[config.mk]
export PLATFORM = asap7
export DESIGN_NAME = int_pe_result_drain_flat
export DESIGN_NICKNAME = d
export VERILOG_FILES = /design/src/rtl/int_pe_result_drain_pkg.sv /design/src/rtl/int_pe_result_drain_if.sv /design/src/rtl/int_pe_result_drain.sv /design/src/flat_wrapper.sv
export SDC_FILE = /design/constraint.sdc
export NUM_CORES = 1
export LEC_CHECK = 0
export ABC_AREA = 1
export BUFFER_PORTS_ARGS = -buffer_cell BUFx2_ASAP7_75t_R
export CORE_UTILIZATION = 45
export CORNER = TC
export DETAILED_ROUTE_END_ITERATION = 8
export PLACE_DENSITY_LB_ADDON = 0.1
export SYNTH_ARGS = -nofsm -noshare
export SYNTH_HDL_FRONTEND = slang
export SYNTH_SLANG_ARGS = --single-unit
export TNS_END_PERCENT = 30
[constraint.sdc]
# times in ps, capacitances in fF
create_clock -name clk -period 285 [get_ports clk]
set_input_delay 28.5 -clock clk [delete_from_list [all_inputs] [get_ports clk]]
set_output_delay 28.5 -clock clk [all_outputs]
set_load 2 [all_outputs]
[src/rtl/int_pe_result_drain_pkg.sv]
// int_pe_result_drain_pkg: types and helpers shared by the PE row and its result drain
//   drain_state_e : drain FSM states
//   pe_acc_width  : accumulator width of a PE from its operand widths
package int_pe_result_drain_pkg;
    typedef enum logic {IDLE, STREAM} drain_state_e;
    function automatic int pe_acc_width(input int wa, input int wb);
        return wa + wb;
    endfunction
endpackage

[src/rtl/int_pe_result_drain_if.sv]
// int_pe_result_drain_if: valid/ready result stream, one drained PE accumulator per beat
//   valid/ready : beat handshake
//   data        : accumulator value, index : PE number, last : final PE, ovf : PE overflowed
//   master drives the stream, slave consumes it
interface int_pe_result_drain_if #(
    parameter int W_OUT_X = 24,
    parameter int W_IDX   = 3
);
    logic               valid;
    logic               ready;
    logic [W_OUT_X-1:0] data;
    logic [W_IDX-1:0]   index;
    logic               last;
    logic               ovf;
    modport master (output valid, data, index, last, ovf, input ready);
    modport slave  (input valid, data, index, last, ovf, output ready);
endinterface

[src/rtl/int_pe_result_drain.sv]
// int_pe_result_drain: snapshots a row of PE accumulators on start, clears the PEs, streams the snapshot out
//   clk, rstn (async, active-low)
//   start       : capture request, honoured only in IDLE
//   pe_out_x    : NUM_PE accumulators, PE i at [i*W_OUT_X +: W_OUT_X]
//   pe_overflow : per-PE overflow pulses, collected into sticky flags
//   pe_set_zero : one-cycle clear to all PEs, the cycle after capture
//   busy        : streaming; err_drop : start ignored while busy (one cycle later)
//   m           : result stream (master)
//   PE_DRAIN_SAT_EN : when defined, overflowed beats present all-ones data
module int_pe_result_drain
    import int_pe_result_drain_pkg::*;
#(
    parameter  int NUM_PE  = 8,
    parameter  int W_IN_A  = 8,
    parameter  int W_IN_B  = 16,
    localparam int W_OUT_X = pe_acc_width(W_IN_A, W_IN_B),
    localparam int W_IDX   = $clog2(NUM_PE)
) (
    input  logic                      clk,
    input  logic                      rstn,
    input  logic                      start,
    input  logic [NUM_PE*W_OUT_X-1:0] pe_out_x,
    input  logic [NUM_PE-1:0]         pe_overflow,
    output logic                      pe_set_zero,
    output logic                      busy,
    output logic                      err_drop,
    int_pe_result_drain_if.master     m
);
    localparam logic [W_IDX-1:0] LAST = W_IDX'(NUM_PE - 1);

    drain_state_e       state, state_nxt;
    logic [W_IDX-1:0]   idx;
    logic [W_OUT_X-1:0] shadow [NUM_PE];
    logic [NUM_PE-1:0]  ovf_sticky, ovf_shadow;
    logic               capture, hs;

    assign capture = state == IDLE && start;
    assign hs      = state == STREAM && m.ready;

    always_ff @(posedge clk or negedge rstn) begin
        if (!rstn) state <= IDLE;
        else       state <= state_nxt;
    end

    always_comb begin
        state_nxt = state == IDLE ? (start ? STREAM : IDLE) : (hs && idx == LAST ? IDLE : STREAM);
    end

    always_comb begin
        busy    = state == STREAM;
        m.valid = busy;
        m.index = idx;
        m.last  = busy && idx == LAST;
        m.ovf   = busy && ovf_shadow[idx];
`ifdef PE_DRAIN_SAT_EN
        m.data  = !busy ? '0 : ovf_shadow[idx] ? '1 : shadow[idx];
`else
        m.data  = busy ? shadow[idx] : '0;
`endif
    end

    // An overflow arriving in the capture cycle belongs to the snapshot, so
    // the sticky vector restarts empty for the next accumulation.
    always_ff @(posedge clk or negedge rstn) begin
        if (!rstn) begin
            idx         <= '0;
            ovf_sticky  <= '0;
            ovf_shadow  <= '0;
            pe_set_zero <= 1'b0;
            err_drop    <= 1'b0;
            for (int i = 0; i < NUM_PE; i++) shadow[i] <= '0;
        end else begin
            pe_set_zero <= capture;
            err_drop    <= start && state == STREAM;
            ovf_sticky  <= capture ? '0 : ovf_sticky | pe_overflow;
            if (capture) begin
                ovf_shadow <= ovf_sticky | pe_overflow;
                for (int i = 0; i < NUM_PE; i++) shadow[i] <= pe_out_x[i*W_OUT_X +: W_OUT_X];
            end
            if (hs) idx <= idx == LAST ? '0 : idx + 1'b1;
        end
    end
endmodule
[src/flat_wrapper.sv]
// flat-port wrapper written by rule: the top's interface ports become plain ports
module int_pe_result_drain_flat import int_pe_result_drain_pkg::*;
#(
    parameter  int NUM_PE  = 8,
    parameter  int W_IN_A  = 8,
    parameter  int W_IN_B  = 16,
    localparam int W_OUT_X = pe_acc_width(W_IN_A, W_IN_B),
    localparam int W_IDX   = $clog2(NUM_PE)
)
  (clk, rstn, start, pe_out_x, pe_overflow, pe_set_zero, busy, err_drop, m_valid, m_data, m_index, m_last, m_ovf, m_ready);
  int_pe_result_drain_if m_i ();
  input  logic clk;
  input  logic rstn;
  input  logic start;
  input  logic [NUM_PE*W_OUT_X-1:0] pe_out_x;
  input  logic [NUM_PE-1:0] pe_overflow;
  output logic pe_set_zero;
  output logic busy;
  output logic err_drop;
  output wire logic [$bits(m_i.valid)-1:0] m_valid;
  output wire logic [$bits(m_i.data)-1:0] m_data;
  output wire logic [$bits(m_i.index)-1:0] m_index;
  output wire logic [$bits(m_i.last)-1:0] m_last;
  output wire logic [$bits(m_i.ovf)-1:0] m_ovf;
  input wire logic [$bits(m_i.ready)-1:0] m_ready;
  assign m_valid = m_i.valid;
  assign m_data = m_i.data;
  assign m_index = m_i.index;
  assign m_last = m_i.last;
  assign m_ovf = m_i.ovf;
  assign m_i.ready = m_ready;
  int_pe_result_drain #(.NUM_PE(NUM_PE), .W_IN_A(W_IN_A), .W_IN_B(W_IN_B)) u_core (.clk(clk), .rstn(rstn), .start(start), .pe_out_x(pe_out_x), .pe_overflow(pe_overflow), .pe_set_zero(pe_set_zero), .busy(busy), .err_drop(err_drop), .m(m_i));
endmodule
==> metrics.txt, run 1 <==
# TYPE chip_impl_metric gauge
chip_impl_metric{name="die-area",unit="um2"} 460.3
chip_impl_metric{name="n_antenna_cell",unit=""} 0
chip_impl_metric{name="synthesis.area_per_instance",unit="um2"} 0.1384
chip_impl_metric{name="clock-skew-final",unit="ps"} 6.039
chip_impl_metric{name="postSynthRegisterBits",unit=""} 214
chip_impl_metric{name="fin_crit",unit="ps"} 373.8
chip_impl_metric{name="port_buffers",unit=""} 236
chip_impl_info{name="critical_path.slowest_cell",value="DFFASRHQNx1"} 1
chip_impl_metric{name="die_height",unit="um"} 21.45
chip_impl_metric{name="routedWlPerCell",unit="um"} 2.123
chip_impl_info{name="worst_path_cell_chain",value="BUFx3 > BUFx6f > BUFx6f > OAI21x1 > NOR2x1 > OAI21x1 > NAND2x1 > BUFx2"} 1
chip_impl_metric{name="wire_length_of_the_first_global_routing_pass",unit="mm"} 7.461
chip_impl_metric{name="cp_max_fo",unit=""} 9
chip_impl_metric{name="cts.htree.levels",unit=""} 1
chip_impl_metric{name="numCtsBuffers",unit=""} 27
chip_impl_info{name="cp-end-kind",value="output pin"} 1
chip_impl_metric{name="power_frac_comb",unit="%"} 58.7
chip_impl_metric{name="final_antenna_net_count",unit=""} 0
chip_impl_metric{name="share_clk_of_total_power",unit="%"} 12.4
chip_impl_metric{name="timing.final.setup_violations",unit=""} 48
chip_impl_metric{name="synth_top_area_share",unit="%"} 47.63
chip_impl_metric{name="crit_required",unit="ps"} 257
chip_impl_metric{name="post_drt_via_cell_ratio",unit=""} 6.344
chip_impl_metric{name="first_pass_iters",unit=""} 4
chip_impl_metric{name="initialDrtViolationCount",unit=""} 407
chip_impl_metric{name="fin_crit_sh",unit="%"} 131.2
chip_impl_metric{name="drive_gt1_share",unit="%"} 49.02
chip_impl_metric{name="rrSetupSlack",unit="ps"} -14
chip_impl_metric{name="static-leakage-power",unit="uW"} 0.1968
chip_impl_info{name="synth-main-ff-cell",value="DFFASRHQNx1"} 1
chip_impl_metric{name="design.portCount",unit=""} 237
chip_impl_info{name="worstHoldStart",value="start"} 1
chip_impl_metric{name="post_synthesis_cell_count",unit=""} 1231
chip_impl_metric{name="area_growth_syn_to_layout",unit="%"} 53.68
chip_impl_metric{name="worst-slew-pin-transition",unit="ps"} 208.1
chip_impl_info{name="synthDominantAreaCellType",value="DFFASRHQNx1"} 1
chip_impl_metric{name="die_x",unit="um"} 21.45
chip_impl_metric{name="cp.buffers_inverters",unit=""} 4
chip_impl_info{name="ys_top_cells_by_count",value="214 x DFFASRHQNx1, 200 x AO21x1, 157 x NOR2x1"} 1
chip_impl_metric{name="worst_skew_pair.late_latency",unit="ps"} 101
chip_impl_metric{name="syn-cell-area",unit="um2"} 170.3
chip_impl_info{name="path_class",value="reg2out"} 1
chip_impl_metric{name="grt_pass1_vias",unit=""} 13530
chip_impl_info{name="synth_most_common_cell",value="DFFASRHQNx1"} 1
chip_impl_metric{name="final-hold-violation-count",unit=""} 0
chip_impl_metric{name="hold_path_depth",unit=""} 4
chip_impl_metric{name="floorplan.initialDensity",unit="%"} 45.83
chip_impl_metric{name="max-cap-violations",unit=""} 0
chip_impl_info{name="run_status",value="finished with violations"} 1
chip_impl_metric{name="num_vias",unit=""} 16130
chip_impl_metric{name="synth.lib_cells_used.distinct",unit=""} 21
chip_impl_metric{name="ys_warn_count",unit=""} 1
chip_impl_info{name="worst_hold_check_path_type",value="in2reg"} 1
chip_impl_info{name="worst_min_delay_path_endpoint",value="u_core.shadow[16]"} 1
chip_impl_info{name="cts_root_buf",value="BUFx4"} 1
chip_impl_info{name="path_delay_family",value="buffers and inverters"} 1
chip_impl_metric{name="switching_share",unit="%"} 39.68
chip_impl_metric{name="deepest_clock_path_buffer_count",unit=""} 3
chip_impl_metric{name="gr-total-overflow",unit=""} 0
chip_impl_metric{name="clkSlewWorstSetupHoldPaths",unit="ps"} 16
chip_impl_metric{name="overall_power_of_the_completed_layout",unit="uW"} 6026
chip_impl_info{name="worst_r2r_startpoint",value="u_core.busy"} 1
chip_impl_metric{name="drc",unit=""} 0
chip_impl_info{name="grt_setup_unrepaired",value="yes"} 1
chip_impl_info{name="start_kind",value="flip-flop"} 1
chip_impl_metric{name="drt_wl_total",unit="mm"} 5.398
chip_impl_metric{name="routabilityCongestion",unit=""} 0.5813
chip_impl_metric{name="p_switching",unit="uW"} 2391
chip_impl_metric{name="fp.coreArea",unit="um2"} 371.6
chip_impl_metric{name="p_int",unit="uW"} 3634
chip_impl_metric{name="tritoncts_sinks",unit=""} 214
chip_impl_metric{name="setup_slack",unit="ps"} -88.79
chip_impl_metric{name="maxSlewViolCount",unit=""} 0
chip_impl_metric{name="routed-wl-m3",unit="mm"} 2.681
chip_impl_metric{name="max_freq",unit="MHz"} 2675
chip_impl_info{name="tritoncts",value="built"} 1
chip_impl_metric{name="crit_path_max_incr_delay",unit="ps"} 69
chip_impl_metric{name="synth-async-reset-ratio",unit="%"} 100.0
chip_impl_metric{name="timing.slew.headroom",unit="%"} 34.98
chip_impl_metric{name="wl_m2",unit="mm"} 1.837
chip_impl_metric{name="peak_supply_drop",unit="uV"} 7385
chip_impl_metric{name="rows",unit=""} 71
chip_impl_info{name="ys_top_cells_by_area",value="DFFASRHQNx1 48%, AO21x1 10%, NOR2x1 8.1%"} 1
chip_impl_metric{name="pin_count_of_the_biggest_net_entering_global_routing",unit=""} 78
chip_impl_metric{name="synth_seq_area_share",unit="%"} 47.63
chip_impl_info{name="failing_checks",value="setup timing"} 1
chip_impl_info{name="critical_path.reg2reg.endpoint",value="u_core.shadow[82]"} 1
chip_impl_metric{name="hpwlAfterDp",unit="mm"} 3.219
chip_impl_metric{name="worstPathArrival",unit="ps"} 345
chip_impl_metric{name="n_fill_cell",unit=""} 1812
chip_impl_metric{name="post-place-ws",unit="ps"} 12.89
chip_impl_metric{name="power.density_cell_area",unit="mW/mm2"} 23020
chip_impl_metric{name="power.share.sequential",unit="%"} 28.9
chip_impl_metric{name="routed-wl-m4",unit="um"} 674
chip_impl_metric{name="groute.usage.overall",unit="%"} 12.88
chip_impl_metric{name="layout.nets",unit=""} 2585
chip_impl_metric{name="worst_r2r_path_depth",unit=""} 5
chip_impl_metric{name="layout.core_utilization",unit="%"} 70.43
## per-layer routing
| layer | part of all wire, % | vias to the layer above | track usage, % |
|---|---|---|---|
| M2 | 34 | 8596 | 30.71 |
| M3 | 50 | 1300 | 25.57 |
| M1 | - | 6033 | - |
| M6 | 0 | 2 | 0 |
| M7 | 0.056 | - | 0 |
| M5 | 3.7 | 2 | 2.894 |
| M4 | 12 | 200 | 4.043 |
## area by class of cell
class / instances / area (um2) / area share [%]
Inverter: 116 / 5.190 / 1.983
Sequential cell: 214 / 81.12 / 30.99
Clock buffer: 48 / 6.546 / 2.501
Timing Repair Buffer: 1003 / 79.78 / 30.48
Tie cell: 214 / 9.360 / 3.576
Multi-Input combinational cell: 805 / 75.54 / 28.86
Clock inverter: 1 / 0.07290 / 0.02785
Tap cell: 142 / 4.141 / 1.582
## cells in the final DEF, fill, tap and decap left out
master | Yosys | final
INVx4 | 0 | 1
BUFx4f | 11 | 3
OAI21x1 | 101 | 101
BUFx8 | 0 | 31
AOI21x1 | 50 | 50
BUFx16f | 0 | 2
BUFx3 | 26 | 41
INVx1 | 113 | 112
BUFx6f | 6 | 26
NAND2x1 | 84 | 83
INVx3 | 0 | 3
AND3x1 | 97 | 97
INVx2 | 3 | 1
BUFx24 | 0 | 2
AND2x2 | 60 | 60
BUFx4 | 1 | 3
AO21x1 | 200 | 200
AND2x6 | 0 | 1
BUFx2 | 48 | 928
OR2x2 | 50 | 50
XOR2x2 | 3 | 3
NAND2x2 | 0 | 1
NOR2x2 | 2 | 6
TIEHIx1 | 1 | 214
NOR2x1 | 157 | 153
DFFASRHQNx1 | 214 | 214
BUFx10 | 0 | 4
BUFx12f | 3 | 11
## tightest hold or removal path, cell delays in order
cell,delay (ps)
BUFx2,21
AND2x6,33
AO21x1,23
BUFx2,18
## cell families (layout without fill, tap and decap cells)
group | after synthesis | count (layout) | synth area share (%)
and+or+nand+nor | 451 | 451 | 23.27
DFF | 214 | 214 | 47.63
AOI/OAI and AO/OA | 351 | 351 | 20.61
buffers and inverters | 211 | 1168 | 8.184
other | 1 | 214 | 0.02568
xor gates and xnor gates | 3 | 3 | 0.2825
## registers in the layout, indices dropped and copies added (netlist names)
signal,count
u_core.busy,1
u_core.err_drop,1
u_core.m.index,3
u_core.ovf_shadow,8
u_core.ovf_sticky,8
u_core.pe_set_zero,1
u_core.shadow,192
## repair_timing
action | 4_1_cts | 5_1_grt
setup endpoints to repair | 30 | 57
setup buffers | 6 | 0
pin swaps | 27 | 2
hold buffers | 369 | 335
gates cloned | 13 | 0
hold endpoints to repair | 305 | 187
## per-stage QoR
stage | instances | cell area (um2) | TNS [ps] | hold WS [ps]
floorplan | 1444 | 179.6 | 0 | 7.337
global placement | 1771 | 198.3 | 0 | 43.35
detailed placement | 1771 | 198.3 | 0 | 45.75
CTS | 2208 | 236.9 | -2302 | -43.16
global route | 2543 | 261.8 | -2951 | 1.717
finish | 2543 | 261.8 | -2383 | 8.734
## worst max path at each step
stage,start,end,depth (start not counted)
finish,u_core.m.index[0],m_data[10],8
global route,u_core.m.index[0],m_data[1],8
CTS,u_core.m.index[0],m_data[9],8
detailed placement,u_core.busy,u_core.m.index[2],5
global placement,u_core.busy,u_core.m.index[2],5
floorplan,u_core.busy,m_data[10],5
## power by group through the flow
stage          sequential (uW)  combinational (uW)  clock, uW
2_1_floorplan             1690                2340          0
3_3_place_gp              1750                2780          0
3_5_place_dp              1750                2800          0
4_1_cts                   1730                3380        743
5_1_grt                   1760                3680        777
6_report                  1740                3540        746
(Power assumes the default switching activity.)
==> inputs of run 2 (changes only) <==
--- a/config.mk
+++ b/config.mk
@@ -11,6 +11,7 @@
 export CORNER = TC
 export DETAILED_ROUTE_END_ITERATION = 8
 export PLACE_DENSITY_LB_ADDON = 0.1
+export SKIP_LAST_GASP = 1
 export SYNTH_ARGS = -nofsm -noshare
 export SYNTH_HDL_FRONTEND = slang
 export SYNTH_SLANG_ARGS = --single-unit
==> metrics.txt, run 2 (synthesis gave the netlist of run 1 again) <==
# TYPE chip_impl_metric gauge
chip_impl_info{name="run_status",value="finished with violations"} 1
chip_impl_info{name="failing_checks",value="setup timing"} 1
chip_impl_metric{name="clock-skew-final",unit="ps"} 6.124
chip_impl_info{name="cts_root_buf",value="BUFx4"} 1
chip_impl_metric{name="gr-total-overflow",unit=""} 0
chip_impl_metric{name="timing.setup.tns",unit="ps"} -2367
chip_impl_info{name="layout_commonest_cell",value="BUFx2"} 1
chip_impl_metric{name="final-hold-violation-count",unit=""} 0
chip_impl_metric{name="grt_pass1_vias",unit=""} 13500
chip_impl_metric{name="post_drt_via_cell_ratio",unit=""} 6.331
chip_impl_metric{name="worst-slew-pin-transition",unit="ps"} 207.4
chip_impl_metric{name="routabilityCongestion",unit=""} 0.5813
chip_impl_metric{name="place.detailed.instances",unit=""} 1771
chip_impl_metric{name="wire_length_of_the_first_global_routing_pass",unit="mm"} 7.449
chip_impl_metric{name="n_fill_cell",unit=""} 1814
chip_impl_metric{name="routedWlPerCell",unit="um"} 2.133
chip_impl_metric{name="timing.slew.headroom",unit="%"} 35.19
chip_impl_metric{name="rows",unit=""} 71
chip_impl_metric{name="max_freq",unit="MHz"} 2675
chip_impl_metric{name="tritoncts_sinks",unit=""} 214
chip_impl_metric{name="die_height",unit="um"} 21.45
chip_impl_info{name="cp-end-kind",value="output pin"} 1
chip_impl_metric{name="hpwlAfterDp",unit="mm"} 3.219
chip_impl_metric{name="power.share.sequential",unit="%"} 29.1
chip_impl_metric{name="floorplan.initialDensity",unit="%"} 45.83
chip_impl_info{name="path_class",value="reg2out"} 1
chip_impl_metric{name="final_antenna_net_count",unit=""} 0
chip_impl_metric{name="cp_max_fo",unit=""} 10
chip_impl_metric{name="p_int",unit="uW"} 3601
chip_impl_metric{name="layout.nets",unit=""} 2585
chip_impl_metric{name="share_clk_of_total_power",unit="%"} 12.5
chip_impl_metric{name="largest_reg_flops",unit=""} 192
chip_impl_info{name="start_kind",value="flip-flop"} 1
chip_impl_metric{name="power_frac_comb",unit="%"} 58.5
chip_impl_metric{name="die-area",unit="um2"} 460.3
chip_impl_metric{name="worst_skew_pair.late_latency",unit="ps"} 101
chip_impl_metric{name="port_buffers",unit=""} 236
chip_impl_metric{name="pin_count_of_the_biggest_net_entering_global_routing",unit=""} 78
chip_impl_metric{name="setup_slack",unit="ps"} -88.87
chip_impl_metric{name="fin_crit",unit="ps"} 373.9
chip_impl_metric{name="multi_input_area",unit="um2"} 75.33
chip_impl_metric{name="timing.final.setup_violations",unit=""} 38
chip_impl_info{name="mostFrequentLayoutCells",value="936 x BUFx2, 214 x DFFASRHQNx1, 214 x TIEHIx1"} 1
chip_impl_metric{name="crit_required",unit="ps"} 257
chip_impl_metric{name="area_growth_syn_to_layout",unit="%"} 53.15
chip_impl_metric{name="first_pass_iters",unit=""} 4
chip_impl_metric{name="worstPathArrival",unit="ps"} 345
chip_impl_metric{name="drt_wl_total",unit="mm"} 5.423
chip_impl_metric{name="hold-worst-slack",unit="ps"} 7.134
chip_impl_metric{name="max-cap-violations",unit=""} 0
chip_impl_metric{name="drc",unit=""} 0
chip_impl_metric{name="clkSlewWorstSetupHoldPaths",unit="ps"} 16
chip_impl_metric{name="groute.usage.overall",unit="%"} 12.87
chip_impl_metric{name="fp.coreArea",unit="um2"} 371.6
chip_impl_metric{name="p_switching",unit="uW"} 2382
chip_impl_metric{name="drive_gt1_share",unit="%"} 48.85
chip_impl_info{name="largest-register",value="u_core.shadow"} 1
chip_impl_info{name="highest_layer",value="M7"} 1
chip_impl_info{name="grt_setup_unrepaired",value="yes"} 1
chip_impl_metric{name="cts.htree.levels",unit=""} 1
chip_impl_metric{name="n_antenna_cell",unit=""} 0
chip_impl_metric{name="routed-wl-m3",unit="mm"} 2.696
chip_impl_metric{name="deepest_clock_path_buffer_count",unit=""} 3
chip_impl_metric{name="fin_crit_sh",unit="%"} 131.2
chip_impl_metric{name="static-leakage-power",unit="uW"} 0.1952
chip_impl_metric{name="design.portCount",unit=""} 237
chip_impl_metric{name="peak_supply_drop",unit="uV"} 7039
chip_impl_metric{name="overall_power_of_the_completed_layout",unit="uW"} 5984
chip_impl_info{name="biggestRegsByFlops",value="u_core.shadow x192, u_core.ovf_shadow x8, u_core.ovf_sticky x8"} 1
chip_impl_metric{name="wl_m2",unit="mm"} 1.850
chip_impl_metric{name="routed-wl-m4",unit="um"} 669
chip_impl_metric{name="numCtsBuffers",unit=""} 27
chip_impl_metric{name="maxSlewViolCount",unit=""} 0
chip_impl_metric{name="num_vias",unit=""} 16100
chip_impl_metric{name="die_x",unit="um"} 21.45
chip_impl_metric{name="finish.cell_count_without_fillers",unit=""} 2543
chip_impl_metric{name="switching_share",unit="%"} 39.81
chip_impl_info{name="worst_hold_check_path_type",value="in2reg"} 1
chip_impl_info{name="tritoncts",value="built"} 1
chip_impl_metric{name="power.density_cell_area",unit="mW/mm2"} 22940
chip_impl_metric{name="seqCellArea",unit="um2"} 81.12
chip_impl_metric{name="initialDrtViolationCount",unit=""} 350
[run 2: changes by cell type in the layout (fill, tap and decap cells not counted), moves of 2 or more]
| cell | previous run | this run |
|---|---|---|
| BUFx2 | 928 | 936 |
| NOR2x1 | 153 | 156 |
| NOR2x2 | 6 | 3 |
| BUFx3 | 41 | 39 |
| BUFx6f | 26 | 24 |
[run 2: worst max-delay path, cell delays in order (launching register included)]
cell         delay, ps
DFFASRHQNx1         69
BUFx3               31
BUFx6f              24
BUFx12f             23
AND2x2              22
NOR2x1              17
OAI21x1             12
NAND2x1             16
BUFx2               24
[run 2: metal layers]
layer	vias to the layer above	GRT usage, %
M5	2	2.877
M7	-	0
M1	6033	-
M2	8568	30.79
M4	185	3.907
M3	1310	25.60
M6	2	0
[run 2: timing repair]
| action | CTS | global route |
|---|---|---|
| setup endpoints to repair | 30 | 56 |
| pin swaps | 21 | 3 |
| setup buffers | 6 | 0 |
| hold buffers | 369 | 335 |
| cloned | 13 | 0 |
| hold endpoints to repair | 305 | 187 |
[run 2: layout make-up]
type	count	share of cell area, %
Clock buffer	48	2.510
Multi-Input combinational cell	805	28.88
Timing Repair Buffer	1003	30.34
Clock inverter	1	0.02795
Tie cell	214	3.588
Tap cell	142	1.587
Inverter	116	1.967
Sequential cell	214	31.10
[run 2: stage by stage]
step | area, um2 | util (%) | worst slack [ps]
finish | 260.9 | 70.19 | -88.87
global route | 260.9 | 70.19 | -106.6
CTS | 236.3 | 63.60 | -87.62
detailed placement | 198.3 | 53.36 | 12.89
global placement | 198.3 | 53.36 | 14.10
floorplan | 179.6 | - | 60.70
[run 2: path summary, 6_finish.rpt]
kind / start / to / slack [ps] / depth (start not counted)
max in group asynchronous: rstn / u_core.shadow[71] / 204 / 6
worst min register to register: u_core.shadow[39] / u_core.shadow[39] / 71 / 2
worst min-delay path: start / u_core.shadow[16] / 7 / 4
worst max register to register: u_core.busy / u_core.shadow[82] / -7 / 5
worst max-delay path: u_core.m.index[0] / m_data[12] / -89 / 8
min in group asynchronous: rstn / u_core.shadow[181] / 13 / 6
[run 2: power by group through the flow]
stage	clock network [uW]	registers, uW	logic (uW)
2_1_floorplan	0	1690	2340
6_report	745	1740	3500
3_3_place_gp	0	1750	2780
5_1_grt	776	1760	3640
3_5_place_dp	0	1750	2800
4_1_cts	743	1730	3350
